### src/rtl/cpu_ctrl_pkg.sv
// Shared control-unit definitions: FSM states, PC-source selects, exception
// cause encodings and default handler vector addresses.
package cpu_ctrl_pkg;

  localparam int unsigned DATA_W  = 32;
  localparam int unsigned VEC_W   = 8;
  localparam int unsigned CAUSE_W = 2;
  localparam int unsigned PCSRC_W = 3;
  localparam int unsigned CNT_W   = 3;
  localparam int unsigned REQ_W   = 3;

  typedef enum logic [2:0] {
    ST_IDLE  = 3'd0,
    ST_SAVE  = 3'd1,
    ST_FETCH = 3'd2,
    ST_LOAD  = 3'd3,
    ST_RET   = 3'd4
  } exc_state_e;

  localparam logic [PCSRC_W-1:0] PCSRC_ULA    = 3'd0;
  localparam logic [PCSRC_W-1:0] PCSRC_ALUOUT = 3'd1;
  localparam logic [PCSRC_W-1:0] PCSRC_CONCAT = 3'd2;
  localparam logic [PCSRC_W-1:0] PCSRC_MDR    = 3'd3;
  localparam logic [PCSRC_W-1:0] PCSRC_EPC    = 3'd4;

  localparam logic [CAUSE_W-1:0] CAUSE_NONE   = 2'd0;
  localparam logic [CAUSE_W-1:0] CAUSE_OPCODE = 2'd1;
  localparam logic [CAUSE_W-1:0] CAUSE_OVF    = 2'd2;
  localparam logic [CAUSE_W-1:0] CAUSE_DIV0   = 2'd3;

  localparam int unsigned VEC_OPCODE_DEF = 253;
  localparam int unsigned VEC_OVF_DEF    = 254;
  localparam int unsigned VEC_DIV0_DEF   = 255;

  typedef struct packed {
    logic [CAUSE_W-1:0] cause;
    logic [VEC_W-1:0]   vector;
  } exc_sel_t;

endpackage

### src/rtl/exc_priority_enc.sv
// Fixed-priority exception encoder: opcode > overflow > div0 -> {cause, vector}.
module exc_priority_enc
  import cpu_ctrl_pkg::*;
#(
  parameter int unsigned VEC_OPCODE = VEC_OPCODE_DEF,
  parameter int unsigned VEC_OVF    = VEC_OVF_DEF,
  parameter int unsigned VEC_DIV0   = VEC_DIV0_DEF
) (
  input  logic [REQ_W-1:0] req,
  output exc_sel_t         sel_c
);

  always_comb begin
    sel_c = '{cause: CAUSE_NONE, vector: '0};
    if (req[0]) begin
      sel_c = '{cause: CAUSE_OPCODE, vector: VEC_W'(VEC_OPCODE)};
    end else if (req[1]) begin
      sel_c = '{cause: CAUSE_OVF, vector: VEC_W'(VEC_OVF)};
    end else if (req[2]) begin
      sel_c = '{cause: CAUSE_DIV0, vector: VEC_W'(VEC_DIV0)};
    end
  end

endmodule

### src/rtl/exc_pc_sequencer.sv
// Exception entry / return sequencer: saves EPC, fetches the handler vector
// through memory/MDR and drives the PC-source select and PC write strobe.
module exc_pc_sequencer
  import cpu_ctrl_pkg::*;
#(
  parameter int unsigned MEM_LAT    = 2,
  parameter int unsigned VEC_OPCODE = VEC_OPCODE_DEF,
  parameter int unsigned VEC_OVF    = VEC_OVF_DEF,
  parameter int unsigned VEC_DIV0   = VEC_DIV0_DEF,
  parameter int unsigned PC_OFFSET  = 4
) (
  input  logic                clk,
  input  logic                reset,
  input  logic [REQ_W-1:0]    exc_req,
  input  logic                eret,
  input  logic [DATA_W-1:0]   pc_in,
  input  logic [DATA_W-1:0]   mdr_in,
  output logic                busy,
  output logic                epc_write,
  output logic [DATA_W-1:0]   epc_data,
  output logic                mem_read,
  output logic [DATA_W-1:0]   mem_addr,
  output logic                pc_write,
  output logic [PCSRC_W-1:0]  pc_source_control,
  output logic [CAUSE_W-1:0]  exc_cause
);

  exc_state_e          state, state_nxt;
  logic [CNT_W-1:0]    cnt, cnt_nxt;
  exc_sel_t            sel_c;
  logic [VEC_W-1:0]    vec, vec_nxt;
  logic                busy_nxt, epc_write_nxt, mem_read_nxt, pc_write_nxt;
  logic [PCSRC_W-1:0]  pcsrc_nxt;
  logic [DATA_W-1:0]   epc_data_nxt;
  logic [CAUSE_W-1:0]  cause_nxt;

  // The handler address reaches PC through the datapath MDR mux, not through here.
  logic unused_mdr;
  assign unused_mdr = ^mdr_in;

  exc_priority_enc #(
    .VEC_OPCODE (VEC_OPCODE),
    .VEC_OVF    (VEC_OVF),
    .VEC_DIV0   (VEC_DIV0)
  ) u_prio (
    .req   (exc_req),
    .sel_c (sel_c)
  );

  // State and wait-counter register
  always_ff @(posedge clk or negedge reset) begin
    if (!reset) begin
      state <= ST_IDLE;
      cnt   <= '0;
    end else begin
      state <= state_nxt;
      cnt   <= cnt_nxt;
    end
  end

  // Next-state logic; requests are only looked at in IDLE
  always_comb begin
    state_nxt = state;
    cnt_nxt   = cnt;
    case (state)
      ST_IDLE: begin
        if (|exc_req)  state_nxt = ST_SAVE;
        else if (eret) state_nxt = ST_RET;
      end
      ST_SAVE: begin
        state_nxt = ST_FETCH;
        cnt_nxt   = CNT_W'(MEM_LAT - 1);
      end
      ST_FETCH: begin
        if (cnt == '0) state_nxt = ST_LOAD;
        else           cnt_nxt   = cnt - CNT_W'(1);
      end
      ST_LOAD: state_nxt = ST_IDLE;
      ST_RET:  state_nxt = ST_IDLE;
      default: state_nxt = ST_IDLE;
    endcase
  end

  // Output decode from the upcoming state so every output leaves a flop
  always_comb begin
    busy_nxt      = (state_nxt != ST_IDLE);
    epc_write_nxt = 1'b0;
    mem_read_nxt  = 1'b0;
    pc_write_nxt  = 1'b0;
    pcsrc_nxt     = PCSRC_ULA;
    epc_data_nxt  = epc_data;
    vec_nxt       = vec;
    cause_nxt     = exc_cause;
    case (state_nxt)
      ST_SAVE:  epc_write_nxt = 1'b1;
      ST_FETCH: mem_read_nxt  = 1'b1;
      ST_LOAD: begin
        pc_write_nxt = 1'b1;
        pcsrc_nxt    = PCSRC_MDR;
      end
      ST_RET: begin
        pc_write_nxt = 1'b1;
        pcsrc_nxt    = PCSRC_EPC;
      end
      default: ;
    endcase
    if (state == ST_IDLE && state_nxt == ST_SAVE) begin
      epc_data_nxt = pc_in - DATA_W'(PC_OFFSET);
      vec_nxt      = sel_c.vector;
      cause_nxt    = sel_c.cause;
    end
    if (state == ST_IDLE && state_nxt == ST_RET) begin
      cause_nxt = CAUSE_NONE;
    end
  end

  // Output register
  always_ff @(posedge clk or negedge reset) begin
    if (!reset) begin
      busy              <= 1'b0;
      epc_write         <= 1'b0;
      mem_read          <= 1'b0;
      pc_write          <= 1'b0;
      pc_source_control <= PCSRC_ULA;
      epc_data          <= '0;
      vec               <= '0;
      exc_cause         <= CAUSE_NONE;
    end else begin
      busy              <= busy_nxt;
      epc_write         <= epc_write_nxt;
      mem_read          <= mem_read_nxt;
      pc_write          <= pc_write_nxt;
      pc_source_control <= pcsrc_nxt;
      epc_data          <= epc_data_nxt;
      vec               <= vec_nxt;
      exc_cause         <= cause_nxt;
    end
  end

  assign mem_addr = DATA_W'(vec);

endmodule

### config.mk
export PLATFORM = ihp-sg13g2
export DESIGN_NAME = exc_pc_sequencer
export DESIGN_NICKNAME = d
export VERILOG_FILES = /design/src/rtl/cpu_ctrl_pkg.sv /design/src/rtl/exc_priority_enc.sv /design/src/rtl/exc_pc_sequencer.sv
export SDC_FILE = /design/constraint.sdc
export NUM_CORES = 1
export LEC_CHECK = 0
export BUFFER_PORTS_ARGS = -buffer_cell sg13g2_buf_2
export CAP_MARGIN = 20
export CORE_MARGIN = 20
export CORE_UTILIZATION = 30
export DETAILED_ROUTE_END_ITERATION = 8
export SYNTH_ARGS = -nofsm -noshare
export SYNTH_HDL_FRONTEND = slang
export SYNTH_HIERARCHICAL = 1
export SYNTH_SLANG_ARGS = --single-unit
### constraint.sdc
create_clock -name clk -period 1.2 [get_ports clk]
set_clock_uncertainty 0.1 [all_clocks]
set_input_delay 0.24 -clock clk [delete_from_list [all_inputs] [get_ports clk]]
set_output_delay 0.24 -clock clk [all_outputs]
set_load 0.005 [all_outputs]
==> flow_metrics.tcl, run 1 <==
set metrics [dict create \
    r2r_start "pc_source_control[2]" \
    drc 0 \
    most-common-layout-cells "96 x buf_2, 60 x buf_1, 53 x dfrbpq_1, 35 x o21ai_1, 27 x nand2_1" \
    worst_setup_path_end_kind "flop" \
    fin_cells 455 \
    area_delta_synth_final_pct 31.34 \
    final_common_cell "buf_2" \
    worst_slew_pin_slew_ns 0.1981 \
    grt_start_max_net_pins 9 \
    path_buf_inv 3 \
    yosysSeqAreaShare_pct 51.79 \
    synth_xor_xnor_area_share_pct 5.212 \
    cp.arrival_ns 1.14 \
    cp.required_ns 1.21 \
    crit_path_start_kind "input port" \
    r2r_cells 5 \
    syn_inst 294 \
    min_from "eret" \
    slowest_delay_ns 0.16 \
    clkLatencyLatePin_ns 0.24 \
    port-buffer-count 86 \
    rsz0062_at_grt "false" \
    grt_pass1_vias 2487 \
    place_hpwl_um 9006 \
    ys_types 32 \
    drt_iter0_drc 81 \
    power-per-cell-area_mw_per_mm2 987.1 \
    rows 33 \
    crit_fanout 7 \
    hold-path-endpoint "pc_write" \
    cts_hold_buf 0 \
    ios 143 \
    leakage_nw 625.5 \
    fp.dieW_um 169.3 \
    ir_worst_vdd_v 0.01461 \
    die_h_um 169.3 \
    cp_common_cell "buf_2" \
    regToRegEndpoint "pc_write" \
    core_mm2 0.01605 \
    status "finished clean" \
    vias 2374 \
    dieArea_mm2 0.02865 \
    dr_wl_metal3_um 5156 \
    crit_chain "buf_2 -> nor3_1 -> buf_2 -> nand3b_1 -> buf_4 -> nor4_2 -> xnor2_1 -> o21ai_1" \
    clk_pin_slew_ns 0.05 \
    grt_pass1_wl_um 16190 \
    root_buffer "buf_4" \
    syn_area_per_cell_um2 17.05 \
    synth_ff_type "dfrbpq_1" \
    nets 524 \
    first_pass_iters 4 \
    cp_top_family "simple AND/OR/NAND/NOR gates" \
    rrSetupSlack_ns 0.09 \
    drv_fanout 0 \
    drv_slew 0 \
    hold_violations 0 \
    clock_sinks 53 \
    taps 0 \
    ys.warnings.count 4 \
    slowest_stage "nor4_2" \
    track_usage_pct 5.141 \
    cts_tree "done" \
    total_power_w 0.006499 \
    synth_comb_area_leader "simple AND/OR/NAND/NOR gates" \
    wl_metal2_um 5501 \
    maxSlewHeadroom_pct 92.10 \
    cts_made_buffers 9 \
    synthMuxAreaShare_pct 3.981 \
    start_util_pct 31.24 \
    finalSetupTns_ns 0 \
    cts.path.max_buffers 2 \
    synth_compound_area_share_pct 9.588 \
    grt-ovfl-total 0 \
    hold_path_class "input port to flop" \
    synth_area_mm2 0.005013 \
    dp.cells 442 \
    wirelength_um 10750 \
    drive_gt1_share_pct 29.67 \
    metal4_length_um 88 \
    min_period_over_period_pct 94.04 \
    viasPerCell 5.218 \
    avgRoutedWirePerCell_um 23.62 \
    fmax_mhz 886.1 \
    min_path_cells 3 \
    setup_viol 0 \
    cts_htree_levels 3 \
    period_needed_ns 1.129 \
    synth-seq-cells 53 \
    diodes 0 \
    maxCapViolCount 0 \
    crit_type "input port to flop" \
    ant_nets 0 \
    gp_congestion 0.5348 \
    synth-simple-area-share_pct 20.92 \
    antenna_found_initial 0 \
]
==> worst max-delay path by stage <==
stage | start | to | slack (ns) | depth (start not counted)
after CTS | state[1] | epc_data[30] | 0.05 | 5
after floorplan | pc_in[16] | epc_data[24] | -0.03 | 6
after global placement | pc_in[13] | epc_data[24] | -0.19 | 8
after detailed placement | pc_in[13] | epc_data[26] | -0.21 | 8
after global routing | pc_in[13] | epc_data[26] | 0.007 | 8
final | pc_in[13] | epc_data[26] | 0.07 | 8
==> per-stage QoR <==
stage	hold WS, ns	setup WS [ns]	area, µm²	util [%]
3_3_place_gp	0.1722	-0.1892	6407	39.93
2_1_floorplan	0.1640	-0.02670	5180	-
5_1_grt	0.06730	0.006535	6584	41.03
4_1_cts	0.08597	0.04975	6554	40.84
6_report	0.1015	0.07148	6584	41.03
3_5_place_dp	0.1761	-0.2107	6407	39.93
==> cell type report <==
class / instances / area, µm²
fill: 1021 / 9462
sequential: 53 / 2596
inverter: 11 / 63.50
timing repair buffer: 170 / 1595
multi-input combinational: 185 / 2009
clock buffer: 9 / 130.6
clock inverter: 3 / 16.33
tie: 24 / 174.2
==> flip-flops by register name (all words and copies together) (netlist names) <==
| name | count |
|---|---|
| pc_write | 1 |
| state | 2 |
| mem_read | 1 |
| pc_source_control | 2 |
| exc_cause | 2 |
| epc_write | 1 |
| cnt | 3 |
| epc_data | 32 |
| busy | 1 |
| vec | 8 |
==> worst register-to-register path: cells and delay by family (launching register included) <==
| family | cells | stage delay (ns) |
|---|---|---|
| buf+inv | 2 | 0.28 |
| flops | 1 | 0.19 |
| simple gates | 3 | 0.42 |
==> report_power, final <==
part           switching (W)  internal [W]  total, W
Clock               0.000386      0.000285  0.000671
Sequential          0.000236       0.00348   0.00371
Combinational       0.000936       0.00118   0.00212
Total                0.00156       0.00494   0.00650
==> cell families (layout without fill, tap and decap cells) <==
group           Yosys count  after routing
other cells               1             24
flops                    53             53
xor+xnor                 18             18
mux                      11             11
simple gates            105            105
buf+inv                  55            193
compound gates           51             51
==> synthesized netlist by cell type, types with 2 or more instances <==
cell type   n  area share, %
buf_1      36            5.2
nand2_1    27            3.9
nor3_2      3           0.98
nor3_1     11            2.0
a22oi_1     4           0.87
dfrbpq_1   53             52
or3_1       3           0.76
a21o_1      3           0.76
or2_1       5           0.90
inv_1       9           0.98
nor2b_1     8            1.4
inv_2       2           0.29
nand2b_1   10            1.8
nand3_1     4           0.72
xnor2_1    15            4.3
nor2_1      9            1.3
nor4_1      6            1.3
nand4_1     2           0.43
buf_2       4           0.72
o21ai_1    35            6.3
buf_4       4            1.2
nor4_2      6            2.6
mux2_1     11            4.0
a21oi_1     9            1.6
or4_1       4            1.2
nand3b_1    3           0.76
xor2_1      3           0.87
==> per-layer routing <==
| layer | vias up | GRT usage (%) | part of all wire, % |
|---|---|---|---|
| Metal5 | - | 0 | 0 |
| Metal4 | 0 | 0 | 0.82 |
| Metal3 | 28 | 8.991 | 48 |
| Metal2 | 1035 | 11.88 | 51 |
| Metal1 | 1311 | - | - |
==> what timing repair did <==
action                     4_1_cts  5_1_grt
setup endpoints to repair        0       18
gates resized for setup          0        3
setup buffers                    0        1
Power figures use the tool's default switching activity.
==> run 2: changes to the inputs <==
--- a/config.mk
+++ b/config.mk
@@ -10,6 +10,7 @@
 export CORE_MARGIN = 20
 export CORE_UTILIZATION = 30
 export DETAILED_ROUTE_END_ITERATION = 8
+export RECOVER_POWER = 100
 export SYNTH_ARGS = -nofsm -noshare
 export SYNTH_HDL_FRONTEND = slang
 export SYNTH_HIERARCHICAL = 1
==> flow_metrics.tcl, run 2 (same netlist as run 1, synthesis figures left out) <==
set metrics [dict create \
    crit_fanout 7 \
    diodes 0 \
    min_period_over_period_pct 94.23 \
    grt_util_metal3_pct 8.991 \
    largest_register_ffs 32 \
    min_from "eret" \
    cts_htree_levels 3 \
    crit_path_start_kind "input port" \
    most-common-layout-cells "119 x buf_1, 53 x dfrbpq_1, 42 x buf_2, 35 x o21ai_1, 27 x nand2_1" \
    taps 0 \
    maxCapViolCount 0 \
    root_buffer "buf_4" \
    start_util_pct 31.24 \
    maxSlewHeadroom_pct 90.48 \
    drc 0 \
    port-buffer-count 86 \
    clock_sinks 53 \
    nets 524 \
    ant_nets 0 \
    leakage_nw 625.9 \
    viasPerCell 5.116 \
    hold_ws_ns 0.1011 \
    total_power_w 0.006239 \
    grt_pass1_wl_um 16190 \
    metal4_length_um 94 \
    cts_tree "done" \
    dp.cells 442 \
    r2r_start "pc_source_control[2]" \
    drive_gt1_share_pct 16.70 \
    clkLatencyLatePin_ns 0.24 \
    cts.path.max_buffers 2 \
    track_usage_pct 5.141 \
    core_mm2 0.01605 \
    final_common_cell "buf_1" \
    grt_pass1_vias 2487 \
    fin_util_pct 39.83 \
    hold_path_class "input port to flop" \
    gp_congestion 0.5348 \
    crit_type "input port to flop" \
    fmax_mhz 884.4 \
    vias 2328 \
    reg_top3 "epc_data (32), vec (8), cnt (3)" \
    first_pass_iters 4 \
    clk_pin_slew_ns 0.05 \
    place_hpwl_um 9006 \
    worstSetupStartpoint "pc_in[13]" \
    dieArea_mm2 0.02865 \
    period_needed_ns 1.131 \
    rsz0062_at_grt "false" \
    fin_cells 455 \
    dr_wl_metal3_um 5141 \
    ios 143 \
    power-per-cell-area_mw_per_mm2 976.1 \
    grt_busiest_layer "Metal2" \
    cp.arrival_ns 1.14 \
    wirelength_um 10720 \
    cts_made_buffers 9 \
    cp.required_ns 1.21 \
    hold_violations 0 \
    max_flop_register "epc_data" \
    grt_start_max_net_pins 9 \
    finalSetupTns_ns 0 \
    wl_metal2_um 5480 \
    die_h_um 169.3 \
    drt_iter0_drc 96 \
    fp.dieW_um 169.3 \
    grt-ovfl-total 0 \
    ir_worst_vdd_v 0.01064 \
    avgRoutedWirePerCell_um 23.55 \
    grtUsagemetal4_pct 0 \
    status "finished clean" \
    rows 33 \
    drv_slew 0 \
    setup_viol 0 \
    antenna_found_initial 0 \
    worst_setup_path_end_kind "flop" \
    area_delta_synth_final_pct 27.51 \
    cts_hold_buf 0 \
    worst_slew_pin_slew_ns 0.2387 \
    metal2_usage_pct 11.88 \
    drv_fanout 0 \
]
-- run 2: repair_timing --
| item | 4_1_cts | 5_1_grt |
|---|---|---|
| hold endpoints to repair | 0 | 0 |
| resized for setup | 0 | 3 |
| setup buffers | 0 | 1 |
| endpoints found under the setup margin | 0 | 18 |
-- run 2: final timing paths --
path	cells after the start	slack, ns	to
max	8	0.07	epc_data[26]
min	3	0.10	pc_write
max reg2reg	5	0.09	pc_write
min reg2reg	2	0.19	epc_data[12]
max in group asynchronous	3	0.28	epc_data[22]
min in group asynchronous	1	0.18	epc_write
-- run 2: critical path, cell delays in order --
cell	delay [ns]
buf_2	0.06
nor3_1	0.15
buf_2	0.12
nand3b_1	0.10
buf_4	0.12
nor4_2	0.16
xnor2_1	0.10
o21ai_1	0.08
-- run 2: through the flow --
| step | cell area [µm²] | setup WS, ns |
|---|---|---|
| after floorplan | 5180 | -0.02670 |
| after global placement | 6407 | -0.1892 |
| after detailed placement | 6407 | -0.2107 |
| after CTS | 6554 | 0.04975 |
| after global routing | 6392 | 0.006535 |
| final | 6392 | 0.06929 |
-- run 2: layout make-up --
class	instances	area, µm²
inverters	11	63.50
fillers	1056	9654
clock inverters	3	16.33
clock buffers	9	130.6
repair buffers	170	1403
multi-input cells	185	2009
flip-flops and latches	53	2596
tie cells	24	174.2
-- run 2: where the power goes --
group,switching (W),internal [W]
Clock,0.000389,0.000285
Combinational,0.000922,0.000942
Sequential,0.000224,0.00348
-- run 2: layer usage --
layer / share of wire, % / vias up
Metal5: 0 / -
Metal4: 0.88 / 0
Metal3: 48 / 26
Metal2: 51 / 992
Metal1: - / 1310
==> run 3: changes to the inputs <==
--- a/config.mk
+++ b/config.mk
@@ -6,11 +6,12 @@
 export NUM_CORES = 1
 export LEC_CHECK = 0
 export BUFFER_PORTS_ARGS = -buffer_cell sg13g2_buf_2
-export CAP_MARGIN = 20
 export CORE_MARGIN = 20
 export CORE_UTILIZATION = 30
+export CTS_CLUSTER_SIZE = 4
 export DETAILED_ROUTE_END_ITERATION = 8
 export RECOVER_POWER = 100
+export SETUP_SLACK_MARGIN = 0.1
 export SYNTH_ARGS = -nofsm -noshare
 export SYNTH_HDL_FRONTEND = slang
 export SYNTH_HIERARCHICAL = 1
==> flow_metrics.tcl, run 3 (same netlist as run 1, synthesis figures left out) <==
set metrics [dict create \
    status "finished clean" \
    taps 0 \
    track_usage_pct 5.576 \
    total_power_w 0.006402 \
    rsz0062_at_grt "true" \
    wirelength_um 11590 \
    core_mm2 0.01605 \
    r2r_cells 7 \
    die_h_um 169.3 \
    max_flop_register "epc_data" \
    ios 143 \
    drt_iter0_drc 103 \
    leakage_nw 613.7 \
    hold_ws_ns 0.09195 \
    crit_chain "buf_2 -> or2_2 -> or4_1 -> buf_1 -> nor4_2 -> xnor2_1 -> o21ai_1" \
    cts_tree "done" \
    gp_congestion 0.5637 \
    maxSlewHeadroom_pct 91.65 \
    hold_path_class "input port to flop" \
    nets 535 \
    fp.dieW_um 169.3 \
    avgRoutedWirePerCell_um 24.86 \
    root_buffer "buf_4" \
    cp.arrival_ns 1.18 \
    cp_top_family "simple AND/OR/NAND/NOR gates" \
    setup_viol 0 \
    dieArea_mm2 0.02865 \
    area_delta_synth_final_pct 33.30 \
    largest_register_ffs 32 \
    ant_nets 0 \
    cts_htree_levels 3 \
    port-buffer-count 86 \
    antenna_found_initial 0 \
    drc 0 \
    path_buf_inv 2 \
    period_needed_ns 1.159 \
    final_common_cell "buf_1" \
    rrSetupSlack_ns 0.09 \
    fillers 1032 \
    worst_setup_path_end_kind "flop" \
    r2r_start "state[1]" \
    vias 2400 \
    viasPerCell 5.150 \
    diodes 0 \
    fmax_mhz 863.0 \
    grt-ovfl-total 0 \
    maxCapViolCount 0 \
    power-per-cell-area_mw_per_mm2 958.0 \
    slowest_stage "or4_1" \
    min_period_over_period_pct 96.56 \
    reg_top3 "epc_data (32), vec (8), cnt (3)" \
    min_path_cells 2 \
    crit_type "input port to flop" \
    clkLatencyLatePin_ns 0.23 \
    rows 33 \
    cts.path.max_buffers 2 \
    drive_gt1_share_pct 18.88 \
    cts_hold_buf 0 \
    grt_pass1_wl_um 17580 \
    drv_fanout 0 \
    cts_made_buffers 9 \
    hold-path-endpoint "epc_data[0]" \
    cp.required_ns 1.22 \
    most-common-layout-cells "125 x buf_1, 53 x dfrbpq_1, 40 x buf_2, 35 x o21ai_1, 27 x nand2_1" \
    first_pass_iters 4 \
    place_hpwl_um 9388 \
    ir_worst_vdd_v 0.006721 \
    crit_path_start_kind "input port" \
    start_util_pct 31.24 \
    hold_violations 0 \
    grt_start_max_net_pins 9 \
    clk_pin_slew_ns 0.05 \
    drv_slew 0 \
    regToRegEndpoint "epc_data[30]" \
    slowest_delay_ns 0.29 \
    clock_sinks 53 \
    worst_slew_pin_slew_ns 0.2094 \
    grt_pass1_vias 2659 \
    min_from "pc_in[0]" \
    fin_util_pct 41.64 \
    crit_fanout 7 \
]
-- run 3: cell types whose count changed in the layout (fill, tap and decap cells not counted), moves of 2 or more --
| cell | delta |
|---|---|
| nor3_2 | +5 |
| buf_8 | +6 |
| buf_16 | +2 |
| buf_2 | -2 |
| buf_1 | +6 |
| nor3_1 | -5 |
-- run 3: through the flow --
step,cell area (µm²),TNS (ns),instances,setup WS [ns]
3_3_place_gp,6396,-4.165,441,-0.2067
4_1_cts,6699,0,461,0.04551
2_1_floorplan,5215,-0.06341,317,-0.02631
5_1_grt,6682,-0.01759,466,-0.01227
6_report,6682,0,466,0.04129
3_5_place_dp,6396,-4.854,441,-0.2369
-- run 3: metal layers --
layer   routed length, µm  share of wire [%]  up-vias  track usage (%)
Metal2               6116                 53     1045            13.30
Metal4                133                1.1        0           0.3682
Metal1                  -                  -     1342                -
Metal3               5335                 46       13            9.150
Metal5                  0                  0        -                0
-- run 3: what timing repair did --
action | 4_1_cts | 5_1_grt
resized for setup | 10 | 23
pin swaps | 7 | 9
setup buffers | 8 | 5
endpoints found under the setup margin | 40 | 40
-- run 3: worst max-delay path by stage --
| stage | startpoint | end | slack (ns) | depth (start not counted) |
|---|---|---|---|---|
| final | pc_in[16] | epc_data[26] | 0.04 | 7 |
| after global routing | pc_in[6] | epc_data[22] | -0.01 | 8 |
| after CTS | pc_in[2] | epc_data[26] | 0.05 | 8 |
| after detailed placement | pc_in[5] | epc_data[26] | -0.24 | 8 |
| after global placement | pc_in[5] | epc_data[15] | -0.21 | 8 |
| after floorplan | pc_in[16] | epc_data[24] | -0.03 | 6 |
-- run 3: cell type report --
type	instances	area (µm²)	area share, %
clock buffers	9	130.6	1.955
clock inverters	3	16.33	0.2444
inverters	11	67.13	1.005
multi-input cells	185	2052	30.71
flip-flops and latches	53	2596	38.85
tie cells	24	174.2	2.607
repair buffers	181	1646	24.63
-- run 3: power by group --
group / total [W] / internal [W] / switching, W
combinational: 0.00203 / 0.00105 / 0.000984
sequential: 0.00369 / 0.00348 / 0.000215
clock: 0.000680 / 0.000285 / 0.000395
